<file path="src/rtl/systolic_feed_sequencer.sv">
// Feed sequencer for Systolic_array: stores one vector and a PE_NUMBER-column matrix, then clears,
// streams the skewed diagonal feed, drains and holds read. Optional cycle counter: SEQ_PERF_CNT_EN.
module systolic_feed_sequencer #(
    parameter int PE_NUMBER    = 3,
    parameter int DATA_WIDTH   = 16,
    parameter int MAX_LEN      = 8,
    parameter int CLR_CYCLES   = 3,
    parameter int DRAIN_CYCLES = 1
) (
    input  logic                               clk,
    input  logic                               reset,
    input  logic                               start,
    input  logic [$clog2(MAX_LEN+1)-1:0]       len,
    input  logic                               rd_ack,
    input  logic                               vec_wr_en,
    input  logic [$clog2(MAX_LEN)-1:0]         vec_wr_addr,
    input  logic [DATA_WIDTH-1:0]              vec_wr_data,
    input  logic                               mat_wr_en,
    input  logic [$clog2(MAX_LEN)-1:0]         mat_wr_row,
    input  logic [$clog2(PE_NUMBER)-1:0]       mat_wr_col,
    input  logic [DATA_WIDTH-1:0]              mat_wr_data,
    output logic                               sa_reset,
    output logic [DATA_WIDTH-1:0]              l_d_i,
    output logic [PE_NUMBER*DATA_WIDTH-1:0]    pe_t_w,
    output logic                               sa_read,
    output logic                               busy,
    output logic                               done,
    output logic                               err,
    output logic [31:0]                        perf_cycles
);
    localparam int LW      = $clog2(MAX_LEN + 1);
    localparam int AW      = $clog2(MAX_LEN);
    localparam int CLW     = $clog2(PE_NUMBER);
    localparam int CNT_MAX = MAX_LEN + PE_NUMBER + CLR_CYCLES + DRAIN_CYCLES;
    localparam int CW      = $clog2(CNT_MAX + 1);

    typedef enum logic [2:0] {IDLE, CLEAR, FEED, DRAIN, READ} state_t;

    state_t          state_q;
    logic [LW-1:0]   k_q;
    logic [CW-1:0]   cnt_q;
    logic            sa_reset_q, sa_read_q, busy_q, done_q, err_q;
    logic [DATA_WIDTH-1:0] l_d_q;

    logic            start_ok;
    logic [CW-1:0]   s_total;
    logic            feed_valid;
    logic [CW-1:0]   feed_step;
    logic            vec_addr_ok, mat_row_ok, mat_col_ok;
    logic            vec_we, mat_we;
    logic [DATA_WIDTH-1:0] vec_mem [MAX_LEN];

    assign start_ok = start && (len != '0) && (len <= LW'(MAX_LEN));
    assign s_total  = CW'(k_q) + CW'(PE_NUMBER - 1);

    // The first diagonal (s=0) is registered on the last CLEAR edge so FEED starts with valid data.
    assign feed_valid = ((state_q == CLEAR) && (cnt_q == CW'(CLR_CYCLES - 1))) ||
                        ((state_q == FEED) && (cnt_q != s_total));
    assign feed_step  = (state_q == FEED) ? cnt_q : '0;

    generate
        if (MAX_LEN == (1 << AW)) begin : g_addr_full
            assign vec_addr_ok = 1'b1;
            assign mat_row_ok  = 1'b1;
        end else begin : g_addr_chk
            assign vec_addr_ok = (vec_wr_addr < AW'(MAX_LEN));
            assign mat_row_ok  = (mat_wr_row < AW'(MAX_LEN));
        end
        if (PE_NUMBER == (1 << CLW)) begin : g_col_full
            assign mat_col_ok = 1'b1;
        end else begin : g_col_chk
            assign mat_col_ok = (mat_wr_col < CLW'(PE_NUMBER));
        end
    endgenerate

    assign vec_we = vec_wr_en && vec_addr_ok && (state_q == IDLE);
    assign mat_we = mat_wr_en && mat_row_ok && mat_col_ok && (state_q == IDLE);

    always_ff @(posedge clk) begin
        if (vec_we) begin
            vec_mem[vec_wr_addr] <= vec_wr_data;
        end
    end

    always_ff @(posedge clk or posedge reset) begin
        if (reset) begin
            l_d_q <= '0;
        end else if (feed_valid && (feed_step < CW'(k_q))) begin
            l_d_q <= vec_mem[feed_step[AW-1:0]];
        end else begin
            l_d_q <= '0;
        end
    end

    genvar gi;
    generate
        for (gi = 0; gi < PE_NUMBER; gi++) begin : g_lane
            logic [DATA_WIDTH-1:0] col_mem [MAX_LEN];
            logic [DATA_WIDTH-1:0] lane_q;
            logic [CW:0]           diff;
            logic                  hit;

            // Lane gi lags the vector by gi steps; the extra MSB flags s < gi.
            assign diff = {1'b0, feed_step} - (CW + 1)'(gi);
            assign hit  = feed_valid && !diff[CW] && (diff[CW-1:0] < CW'(k_q));

            always_ff @(posedge clk) begin
                if (mat_we && (mat_wr_col == CLW'(gi))) begin
                    col_mem[mat_wr_row] <= mat_wr_data;
                end
            end

            always_ff @(posedge clk or posedge reset) begin
                if (reset) begin
                    lane_q <= '0;
                end else if (hit) begin
                    lane_q <= col_mem[diff[AW-1:0]];
                end else begin
                    lane_q <= '0;
                end
            end

            assign pe_t_w[gi*DATA_WIDTH +: DATA_WIDTH] = lane_q;
        end
    endgenerate

    always_ff @(posedge clk or posedge reset) begin
        if (reset) begin
            state_q    <= IDLE;
            k_q        <= '0;
            cnt_q      <= '0;
            sa_reset_q <= 1'b0;
            sa_read_q  <= 1'b0;
            busy_q     <= 1'b0;
            done_q     <= 1'b0;
            err_q      <= 1'b0;
        end else begin
            done_q <= 1'b0;
            err_q  <= 1'b0;
            case (state_q)
                IDLE: begin
                    if (start_ok) begin
                        k_q        <= len;
                        cnt_q      <= '0;
                        sa_reset_q <= 1'b1;
                        busy_q     <= 1'b1;
                        state_q    <= CLEAR;
                    end else if (start) begin
                        err_q <= 1'b1;
                    end
                end
                CLEAR: begin
                    if (cnt_q == CW'(CLR_CYCLES - 1)) begin
                        sa_reset_q <= 1'b0;
                        cnt_q      <= CW'(1);
                        state_q    <= FEED;
                    end else begin
                        cnt_q <= cnt_q + CW'(1);
                    end
                end
                FEED: begin
                    if (cnt_q == s_total) begin
                        cnt_q   <= '0;
                        state_q <= DRAIN;
                    end else begin
                        cnt_q <= cnt_q + CW'(1);
                    end
                end
                DRAIN: begin
                    if (cnt_q == CW'(DRAIN_CYCLES - 1)) begin
                        sa_read_q <= 1'b1;
                        state_q   <= READ;
                    end else begin
                        cnt_q <= cnt_q + CW'(1);
                    end
                end
                READ: begin
                    if (rd_ack) begin
                        sa_read_q <= 1'b0;
                        done_q    <= 1'b1;
                        busy_q    <= 1'b0;
                        state_q   <= IDLE;
                    end
                end
                default: state_q <= IDLE;
            endcase
        end
    end

    assign sa_reset = sa_reset_q;
    assign l_d_i    = l_d_q;
    assign sa_read  = sa_read_q;
    assign busy     = busy_q;
    assign done     = done_q;
    assign err      = err_q;

`ifdef SEQ_PERF_CNT_EN
    logic [31:0] perf_cnt_q, perf_cnt_d, perf_q;

    assign perf_cnt_d = (busy_q && (perf_cnt_q != '1)) ? perf_cnt_q + 32'd1 : perf_cnt_q;

    // The snapshot taken on the done edge includes the final READ cycle.
    always_ff @(posedge clk or posedge reset) begin
        if (reset) begin
            perf_cnt_q <= '0;
            perf_q     <= '0;
        end else begin
            if ((state_q == IDLE) && start_ok) begin
                perf_cnt_q <= '0;
            end else begin
                perf_cnt_q <= perf_cnt_d;
            end
            if ((state_q == READ) && rd_ack) begin
                perf_q <= perf_cnt_d;
            end
        end
    end

    assign perf_cycles = perf_q;
`else
    assign perf_cycles = 32'd0;
`endif

endmodule

</file>
<file path="config.mk">
export PLATFORM = asap7
export DESIGN_NAME = systolic_feed_sequencer
export DESIGN_NICKNAME = d
export VERILOG_FILES = /design/src/rtl/systolic_feed_sequencer.sv
export SDC_FILE = /design/constraint.sdc
export NUM_CORES = 1
export LEC_CHECK = 0
export BUFFER_PORTS_ARGS = -buffer_cell BUFx2_ASAP7_75t_R
export CAP_MARGIN = 0
export CORE_MARGIN = 1
export CORE_UTILIZATION = 35
export CORNER = TC
export DETAILED_ROUTE_END_ITERATION = 16
export SLEW_MARGIN = 20
export SYNTH_ARGS = -nofsm -noshare
export SYNTH_HDL_FRONTEND = slang
export SYNTH_SLANG_ARGS = --single-unit
</file>
<file path="constraint.sdc">
# times in ps, capacitances in fF
create_clock -name clk -period 350 [get_ports clk]
set_clock_uncertainty 5 [all_clocks]
set_input_delay 35 -clock clk [delete_from_list [all_inputs] [get_ports clk]]
set_output_delay 35 -clock clk [all_outputs]
set_load 1 [all_outputs]
</file>
After elaboration in Yosys (flattened, before gate mapping)
Memory sizes are Yosys's and may differ from the RTL's.
Cells that the tools add are included.
{ "classes": {"add_sub_neg": 4, "multipliers": 0, "div_mod_pow": 0, "n_lt_le_gt_ge": 5, "eq_ne": 15, "shifts": 0, "n_mux": 36, "bitwise_logic": 0, "reduce_logical": 32} }
{ "ops": {"columns": ["operator", "n"], "rows": [
  ["$mux 16", 4],
  ["$mux 4", 5],
  ["$mux 1", 17],
  ["$pmux 4 s4", 1],
  ["$logic_and 1x1->1", 15],
  ["$mux 3", 5],
  ["$pmux 3 s5", 1],
  ["$lt 4x4->1", 3],
  ["$reduce_and 3->1", 4],
  ["$ne 2x2->1 const B", 4],
  ["$reduce_bool 4->1", 2],
  ["$eq 3x2->1 const B", 2],
  ["$pmux 1 s2", 3],
  ["$reduce_bool 2->1", 3],
  ["$reduce_and 5->1", 1],
  ["$sub 4x1->5 const B", 1],
  ["$sub 4x2->5 const B", 1],
  ["$add 4x1->4 const B", 1],
  ["$add 4x2->4 const B", 1],
  ["$eq 4x2->1 const B", 1],
  ["$eq 4x4->1", 1],
  ["$le 4x4->1 const B", 1],
  ["$logic_not 4->1", 1],
  ["$ne 2x1->1 const B", 2],
  ["11 further kinds", 12]
]} }
{ "totals": {"ff_bits": 80, "latchBits": 0, "ramBits": 512, "rom_bits": 0, "in_bits": 50, "output_inout_bits": 101, "n_memories": 4} }
{ "memory_table": {"columns": ["memory", "depth", "width", "read_ports", "rd_ports_with_merged_regs", "write_ports", "line_no", "text"], "rows": [
  ["g_lane[0].col_mem", 8, 16, 1, 0, 1, "98", "logic [DATA_WIDTH-1:0] col_mem [MAX_LEN];"],
  ["g_lane[1].col_mem", 8, 16, 1, 0, 1, "98", null],
  ["g_lane[2].col_mem", 8, 16, 1, 0, 1, "98", null],
  ["vec_mem", 8, 16, 1, 0, 1, "51", "logic [DATA_WIDTH-1:0] vec_mem [MAX_LEN];"]
]} }

Logic depth before layout (Yosys ltp)
Gate-level depths: netlist of the first run.
{ "depth": {"ltp_word": 7, "mapped_depth": 9, "mapped_depth_nobuf": 5} }

Least setup slack after synthesis of the first run
No wires, ideal clock.
{ "synth_path": {"kind": "register -> register", "start": "register state_q[2]", "end": "register g_lane[1].lane_q[10]", "arrival_time_ps": 298.0, "slack_ps": 18.6, "stages_incl_launch_ff": 9, "synth_period_minus_slack_ps": 331.4, "path_cell_list": "DFFASRHQNx1 > AND2x2 > OA211x2 > BUFx3 > OA21x2 > OR4x1 > BUFx6f > BUFx12f > AOI221x1"} }
{ "synth_via": {"elab_chain_cells": 7, "word_cells_on_any_way": 13} }
{ "synth_lines": {"columns": ["element", "line_no", "text"], "rows": [
  ["from (decl)", "39", "state_t state_q;"],
  ["from (signal assigned)", "129", "state_q <= IDLE;"],
  ["from (signal assigned)", "147", "state_q <= CLEAR;"],
  ["from (signal assigned)", "156", "state_q <= FEED;"],
  ["branches (longest 6 deep; another with $sub 4x1->5)", null, null],
  ["$mux 16 *", "116", "end else if (hit) begin"],
  ["to (signal assigned)", "117", "lane_q <= col_mem[diff[AW-1:0]];"],
  ["to (decl)", "99", "logic [DATA_WIDTH-1:0] lane_q;"]
]} }
Mark *: on every way between the ends.
A chain may end at the register's enable or synchronous reset.

Worst setup path in the final report of the first run
{ "layout_path": {"start": "register state_q[1]", "end": "register g_lane[1].lane_q[7]"} }
The elaborated chain is that of the path after synthesis.

==> impl_metrics.csv, run 1 <==
group,metric,value,unit
route,ant_nets,0,
flow_run,drv_cap,0,
finish,utilization,0.390,
run_status,status,"finished, final reports clean",
global_route,grt_usage,0.0847,
critical_path,required,415,ps
route,drc,0,
finish,n_antenna_cell,0,
clock_network,cts_root_buf,"BUFx8",
die,die_x,35.2,µm
clock_network,insertion_delay,98,ps
place,placed_cells,3194,
sta,slew_headroom,0.545,
finish,nFillCells,5229,
route,m2_length,3960,µm
sta,setup_viol,0,
route,firstDrtPassIters,4,
finish,syn_to_final_growth,10.2,%
critical_path,crit_path_frequent_cell,"BUFx6f",
die,core_area,0.00109,mm²
place,portBuffers,118,
critical_path,crit_fanout,22,
hold_path,hold_class,"in2reg",
clock_network,clkTransAtPathRegs,17,ps
global_route,grt_pass1_wl,13300,µm
sta,tns,0,ps
route,maxUsedRoutingLayer,"M5",
critical_path,critPathArrivalTime,411,ps
route,m4_length,664,µm
place,globalplace.congestion,0.546,
die,die_h,35.2,µm
synth,yosysTopAreaCell,"DFFHQNx1",
synth,netlist-cell-type-count,47,
clock_network,cts_num_sinks,592,
sta,slew_violations,0,
clock_network,htree_levels,2,
critical_path,critPathLaunchType,"register",
route,drt-total-wl,9010,µm
pwr,p_leak,362,nW
pwr,ir_drop,6.19,mV
sta,fin_crit_sh,0.989,
synth,synthCells,2832,
sta,rsz0062_at_grt,"yes",
synth,ys_top_cells_by_area,"DFFHQNx1 39%, AO21x1 11%, NOR2x1 10%",
synth,ys_seq_elements,592,
sta,finalHoldViolCount,0,
route,drt-initial-drc-count,655,
sta,worst_slew_pin_slew,145,ps
finish,final_cell_area,426,µm²
route,via_count,25973,
finish,drive_gt1_frac,0.221,
synth,ys_seq_area_frac,0.464,
global_route,grt-ovfl-total,0,
die,initial_core_util,0.354,
critical_path,crit_buf_inv,3,
die,die_area,0.00124,mm²
critical_path,cp_cell_sequence,"BUFx10 -> OR3x1 -> BUFx6f -> BUFx6f -> AND3x1 -> OR5x1 -> AOI221x1",
finish,final_cell_mix,"512 x DFFHQNx1, 491 x AO21x1, 445 x NOR2x1",
synth,synthesis.area,387,µm²
clock_network,cts_max_path_buffers,3,
route,viasPerCell,7.69,
finish,layout.cells.non_filler,3378,
die,rows,122,
finish,nets,3095,
synth,syn_avg_cell_area,0.137,µm²
route,wl_per_cell,2.67,µm
finish,final_common_cell,"DFFHQNx1",
global_route,grt_max_degree,51,
critical_path,cpPeakStageDelay,77,ps
critical_path,path_class,"reg2reg",
clock_network,tritoncts,"built",
pwr,power.density,20700,mW/mm²
place,dpl.hpwl,5650,µm
clock_network,cts_made_buffers,35,
global_route,first_global_vias,22554,
sta,fmax,2.89,GHz
die,ios,151,
critical_path,worst_path_max_delay_cell,"DFFASRHQNx1",
sta,period_minus_slack,346,ps
critical_path,end_kind,"register",
route,dr_wl_m3,4190,µm
critical_path,critical-path-top-delay-family,"simple AND/OR/NAND/NOR gates",
synth,ys_warn_count,1,
place,post_dp_cell_area,401,µm²
synth,yosysTopAreaCellShare,0.386,
sta,holdWs,8.45,ps
-- power breakdown --
part | switching (W) | internal (W) | total, W
combinational | 0.00127 | 0.00168 | 0.00295
clock | 0.000738 | 0.000869 | 0.00161
sequential | 0.000683 | 0.00360 | 0.00428
-- area by class of cell --
type / count / area (µm²) / share of cell area
clock buffer: 54 / 14.2 / 0.0334
clock inverter: 10 / 1.41 / 0.00332
inverter: 95 / 4.26 / 0.00999
multi-input combinational: 1853 / 179 / 0.421
sequential: 592 / 180 / 0.421
tap: 306 / 8.92 / 0.0209
tie: 112 / 4.90 / 0.0115
timing repair buffer: 356 / 33.6 / 0.0788
-- kinds of logic after synthesis --
kind of cell | count (synthesis) | share of synthesized area
buf+inv | 387 | 0.0728
flops | 592 | 0.464
simple gates | 1033 | 0.242
xor+xnor | 13 | 0.00539
other cells | 2 | 0.000226
compound gates | 803 | 0.215
fa+ha+maj | 2 | 0.000679
-- final timing paths --
kind                                      from                       to  slack (ps)  cells past startpoint
worst max-delay path                state_q[1]      g_lane[1].lane_q[7]           4                      7
worst max register to register      state_q[1]      g_lane[1].lane_q[7]           4                      7
worst min register to register            busy                     busy          52                      1
worst min-delay path            mat_wr_data[4]  g_lane[0].col_mem[5][4]           8                      2
min in group asynchronous                reset                l_d_i[13]          21                      6
max in group asynchronous                reset                     busy         262                      6
-- sequential cells by signal (all words and copies together) (netlist names) --
signal / flops
state_q: 3
err: 1
g_lane.col_mem: 384
g_lane.lane_q: 48
sa_read: 1
busy: 1
l_d_i: 16
cnt_q: 4
k_q: 4
sa_reset: 1
done: 1
vec_mem: 128
-- stage by stage --
stage / setup slack [ps] / power, W
final: 3.89 / 0.00884
after detailed placement: -13.5 / 0.00717
after CTS: 0.305 / 0.00881
after global routing: -2.94 / 0.00911
after global placement: -8.21 / 0.00717
after floorplan: 18.6 / 0.00678
-- synth_stat cells, drive strengths merged --
cell type / count
NOR3: 1
AOI221: 16
INV: 95
OA21: 88
XNOR2: 9
NOR2: 445
AO31: 2
AND4: 67
OAI21: 4
OAI22: 6
AO21: 491
AO221: 44
TIELO: 1
NAND2: 280
OR5: 35
AND2: 19
OA22: 1
OR4: 14
TIEHI: 1
OA31: 4
AOI21: 46
AO33: 47
AND5: 4
AOI22: 1
AND3: 145
OA211: 50
DFFASRHQN: 80
AO32: 1
OA222: 1
AOI211: 1
XOR2: 4
OR3: 17
MAJ: 2
DFFHQN: 512
OR2: 6
BUF: 292
-- repair_timing --
action,in CTS,in global routing
hold buffers,107,0
endpoints found under the hold margin,327,0
pin swaps,1,2
endpoints found under the setup margin,21,73
setup buffers,0,10
cloned,1,2
resized for setup,3,16
-- worst reg2reg max path: cells and delay by family (launching register included) --
family                 cells  stage delay, ps
buffers and inverters      3             100
DFF                        1              77
AOI/OAI and AO/OA          1              17
and+or+nand+nor            3             120
-- metal layers --
metal / global-route usage / vias to the layer above
M1: - / 10027
M2: 0.221 / 14591
M3: 0.162 / 1215
M4: 0.0167 / 140
M5: 0.0146 / 0
M6: 0 / 0
M7: 0 / -
Power figures use the tool's default switching activity.
==> inputs of run 2 (changes only) <==
- CELL_PAD_IN_SITES_DETAIL_PLACEMENT: not set -> 0
- CELL_PAD_IN_SITES_GLOBAL_PLACEMENT: not set -> 1
- PLACE_DENSITY_LB_ADDON: not set -> 0.1
==> run 2 against run 1 <==
Effect of this change:
- worst hold slack got worse by 1.7 ps
- combinational power increased by 2%
- final cell count increased by 0.92%
- count of clock-buffer cells in the layout increased by 1
- utilization increased by 0.29 points
- flip-flop and latch count unchanged
- register-to-register slack about the same
- critical endpoint is now g_lane[2].lane_q[0]
- largest cell class unchanged
==> impl_metrics.csv, run 2 (same netlist as run 1, synthesis figures left out) <==
group,metric,value,unit
run_status,status,"finished, final reports clean",
critical_path,worst_r2r_path_depth,7,
route,drt-initial-drc-count,615,
route,drc,0,
route,via_count,26504,
sta,finalHoldViolCount,0,
finish,final_common_cell,"DFFHQNx1",
finish,nets,3125,
critical_path,end_kind,"register",
finish,final_cell_area,430,µm²
finish,largest_reg_flops,384,
global_route,grt-ovfl-total,0,
sta,slew_headroom,0.478,
clock_network,cts_root_buf,"BUFx8",
hold_path,min_path_cells,2,
sta,slew_violations,0,
hold_path,hold_class,"in2reg",
finish,final_cell_mix,"512 x DFFHQNx1, 491 x AO21x1, 445 x NOR2x1",
die,die_x,35.2,µm
sta,worst_slew_pin_slew,167,ps
clock_network,tritoncts,"built",
clock_network,cts_made_buffers,37,
critical_path,required,420,ps
die,die_h,35.2,µm
route,drt-total-wl,9950,µm
sta,fmax,2.89,GHz
route,wl_per_cell,2.92,µm
place,globalplace.congestion,0.552,
sta,setup_ws,4.13,ps
finish,n_antenna_cell,0,
sta,setup_viol,0,
critical_path,path_class,"reg2reg",
finish,drive_gt1_frac,0.231,
finish,top_register,"g_lane.col_mem",
place,post_dp_cell_area,402,µm²
die,rows,122,
die,die_area,0.00124,mm²
clock_network,cts_max_path_buffers,3,
place,portBuffers,118,
route,firstDrtPassIters,4,
die,ios,151,
sta,rsz0062_at_grt,"yes",
pwr,power,0.00890,W
critical_path,crit_fanout,40,
global_route,grt_max_degree,46,
place,dpl.hpwl,6310,µm
critical_path,worst_path_max_delay_cell,"DFFASRHQNx1",
global_route,grt_pass1_wl,14400,µm
critical_path,cpPeakStageDelay,76,ps
route,ant_nets,0,
place,place_ws,6.31,ps
die,core_area,0.00109,mm²
sta,tns,0,ps
clock_network,cts_num_sinks,592,
pwr,ir_drop,5.49,mV
clock_network,htree_levels,2,
die,initial_core_util,0.354,
critical_path,crit_path_frequent_cell,"BUFx6f",
pwr,power.density,20700,mW/mm²
route,viasPerCell,7.77,
sta,period_minus_slack,346,ps
pwr,p_leak,367,nW
clock_network,insertion_delay,100,ps
global_route,grt_usage,0.0941,
critical_path,cp_cell_sequence,"BUFx6f -> OR3x1 -> BUFx6f -> BUFx12f -> NAND2x2 -> AO33x2 -> OA211x2",
flow_run,drv_cap,0,
global_route,first_global_vias,23745,
finish,syn_to_final_growth,11.1,%
finish,reg_top3,"g_lane.col_mem: 384 flops, vec_mem: 128 flops, g_lane.lane_q: 48 flops",
critical_path,critPathLaunchType,"register",
finish,utilization,0.393,
sta,fin_crit_sh,0.988,
clock_network,clkTransAtPathRegs,17,ps
critical_path,critPathArrivalTime,416,ps
## run 2: power breakdown
part           internal, W  switching, W
registers          0.00360      0.000681
logic              0.00171       0.00129
clock network     0.000855      0.000754
total              0.00617       0.00273
## run 2: final timing paths
path                                start                       to  slack (ps)
setup / recovery               state_q[1]      g_lane[2].lane_q[0]           4
hold / removal             mat_wr_data[6]  g_lane[0].col_mem[1][6]           7
setup reg to reg               state_q[1]      g_lane[2].lane_q[0]           4
hold reg to reg                      busy                     busy          52
max in group asynchronous           reset     g_lane[0].lane_q[12]         235
min in group asynchronous           reset     g_lane[1].lane_q[15]          18
## run 2: what timing repair did
item | in CTS | in global routing
endpoints found under the hold margin | 353 | 0
setup buffers | 2 | 16
setup endpoints to repair | 9 | 59
pin swaps | 1 | 16
cloned | 0 | 4
gates resized for setup | 0 | 26
hold buffers | 110 | 0
## run 2: cell type report
cell class,instances,area [µm²]
clock buffers,55,14.1
repair buffers,386,36.5
fillers,5240,664
well taps,306,8.92
flip-flops and latches,592,180
clock inverters,12,1.82
multi-input cells,1851,180
tie cells,112,4.90
inverters,95,4.23
## run 2: critical path: cells and delay by family (launching register included)
kind / cells / cell delay [ps]
DFF: 1 / 76
buffers and inverters: 3 / 82
and+or+nand+nor: 2 / 66
AOI/OAI and AO/OA: 2 / 62
## run 2: through the flow
stage	instances	hold WS, ps
floorplan	2942	32.5
global placement	3211	52.2
detailed placement	3211	52.5
CTS	3390	0.615
global route	3409	2.17
finish	3409	6.78
## run 2: per-layer routing
layer,track usage,up-vias,routed length (µm),part of all wire
M4,0.0177,164,667,0.067
M1,-,10085,-,-
M7,0,-,0,0
M3,0.195,1267,4890,0.49
M2,0.227,14988,4180,0.42
M5,0.0163,0,217,0.022
M6,0,0,0,0
==> inputs of run 3 (changes only) <==
- clock period: 350 -> 314 ps (I/O delays scaled with it)
==> run 3 against run 2 <==
Effect of this change:
- the flow now finishes with violations (negative setup slack)
- combinational power is 17% higher
- global-route usage is 0.15 points higher
- worst hold slack gained 3.0 ps
- non-clock buffer count up 94
- flip-flop and latch count unchanged
- worst setup slack got worse by 26 ps
==> impl_metrics.csv, run 3 (same netlist as run 1, synthesis figures left out) <==
group,metric,value,unit
critical_path,cpPeakStageDelay,60,ps
clock_network,cts_root_buf,"BUFx8",
global_route,grt_max_degree,46,
sta,slew_headroom,0.474,
critical_path,end_kind,"register",
sta,worst_slew_pin_slew,168,ps
finish,utilization,0.410,
clock_network,cts_max_path_buffers,3,
finish,largest_reg_flops,384,
global_route,grt_usage,0.0956,
place,globalplace.congestion,0.563,
clock_network,tritoncts,"built",
clock_network,cts_num_sinks,592,
route,firstDrtPassIters,4,
critical_path,critPathArrivalTime,402,ps
pwr,ir_drop,6.73,mV
pwr,power.density,22500,mW/mm²
route,drt-initial-drc-count,651,
sta,period_minus_slack,336,ps
clock_network,insertion_delay,99,ps
finish,top_register,"g_lane.col_mem",
run_status,status,"complete, but fails checks",
finish,final_cell_mix,"512 x DFFHQNx1, 491 x AO21x1, 414 x NOR2x1",
sta,tns,-1588,ps
critical_path,path_class,"reg2reg",
route,drt-total-wl,10300,µm
critical_path,crit_fanout,17,
run_status,violations,"negative setup slack",
global_route,first_global_vias,24218,
die,core_area,0.00109,mm²
finish,drive_gt1_frac,0.285,
finish,n_antenna_cell,0,
route,drc,0,
clock_network,htree_levels,2,
flow_run,drv_cap,0,
critical_path,worstSetupPathDepth,8,
finish,syn_to_final_growth,16.0,%
die,die_x,35.2,µm
route,ant_nets,0,
finish,nFillCells,5293,
clock_network,clkTransAtPathRegs,18,ps
critical_path,required,380,ps
place,place_ws,-15.1,ps
die,initial_core_util,0.354,
route,via_count,26915,
finish,final_common_cell,"DFFHQNx1",
die,rows,122,
sta,holdWs,9.78,ps
hold_path,min_path_cells,3,
route,viasPerCell,7.69,
die,die_h,35.2,µm
critical_path,crit_buf_inv,4,
die,die_area,0.00124,mm²
sta,rsz0062_at_grt,"yes",
critical_path,cp_cell_sequence,"BUFx6f -> BUFx12f -> OR3x1 -> BUFx6f -> BUFx12f -> NAND2x1 -> AO33x2 -> OA211x2",
die,ios,151,
place,dpl.hpwl,6700,µm
sta,fmax,2.98,GHz
route,wl_per_cell,2.94,µm
place,portBuffers,118,
critical_path,worst_r2r_path_depth,8,
sta,slew_violations,0,
sta,setup_ws,-21.8,ps
pwr,p_leak,410,nW
global_route,grt-ovfl-total,0,
pwr,power,0.0101,W
global_route,grt_pass1_wl,14700,µm
sta,setup_viol,140,
hold_path,hold_class,"in2reg",
critical_path,ff2ff_setup_slack,-22,ps
finish,reg_top3,"g_lane.col_mem: 384 flops, vec_mem: 128 flops, g_lane.lane_q: 48 flops",
sta,finalHoldViolCount,0,
critical_path,critPathLaunchType,"register",
finish,nets,3218,
critical_path,critical-path-top-delay-family,"buffers and inverters",
clock_network,cts_made_buffers,36,
critical_path,worst_path_max_delay_cell,"DFFASRHQNx1",
sta,fin_crit_sh,1.07,
## run 3: layout make-up
cell class / count / area [µm²] / share of cell area
inverter: 95 / 4.23 / 0.00942
clock inverter: 7 / 0.642 / 0.00143
clock buffer: 58 / 14.2 / 0.0316
sequential: 592 / 180 / 0.400
tie: 112 / 4.90 / 0.0109
tap: 306 / 8.92 / 0.0199
multi-input combinational: 1851 / 186 / 0.415
timing repair buffer: 480 / 50.2 / 0.112
## run 3: final timing paths
path,start,end
min in group asynchronous,reset,l_d_i[11]
hold reg to reg,sa_reset,sa_reset
hold / removal,mat_wr_data[13],g_lane[0].col_mem[7][13]
setup reg to reg,cnt_q[0],g_lane[2].lane_q[15]
max in group asynchronous,reset,g_lane[1].lane_q[7]
setup / recovery,cnt_q[0],g_lane[2].lane_q[15]
## run 3: stage by stage
stage          cell area (µm²)  std cells
5_1_grt                    449       3501
3_3_place_gp               415       3298
3_5_place_dp               415       3298
2_1_floorplan              396       2942
6_report                   449       3501
4_1_cts                    442       3484
## run 3: power breakdown
part	switching, W	internal (W)	total (W)
Sequential	0.000814	0.00401	0.00483
Combinational	0.00148	0.00202	0.00350
Clock	0.000817	0.000945	0.00176
Total	0.00311	0.00698	0.0101
## run 3: what timing repair did
action | CTS | global route
pin swaps | 32 | 18
gates resized for setup | 52 | 105
hold endpoints to repair | 395 | 0
setup buffers | 14 | 4
setup endpoints to repair | 395 | 313
hold buffers | 96 | 0
cloned | 11 | 13
## run 3: tightest hold or removal path: cells and delay by family
family | cells | cell delay (ps)
buffers and inverters | 2 | 59
AO/OA/AOI/OAI | 1 | 37
## run 3: per-layer routing
| layer | track usage | wire (µm) | vias to the layer above |
|---|---|---|---|
| M3 | 0.200 | 5130 | 1075 |
| M5 | 0.0185 | 242 | 0 |
| M6 | 0 | 0 | 0 |
| M1 | - | - | 10269 |
| M7 | 0 | 0 | - |
| M2 | 0.231 | 4410 | 15405 |
| M4 | 0.0136 | 503 | 166 |
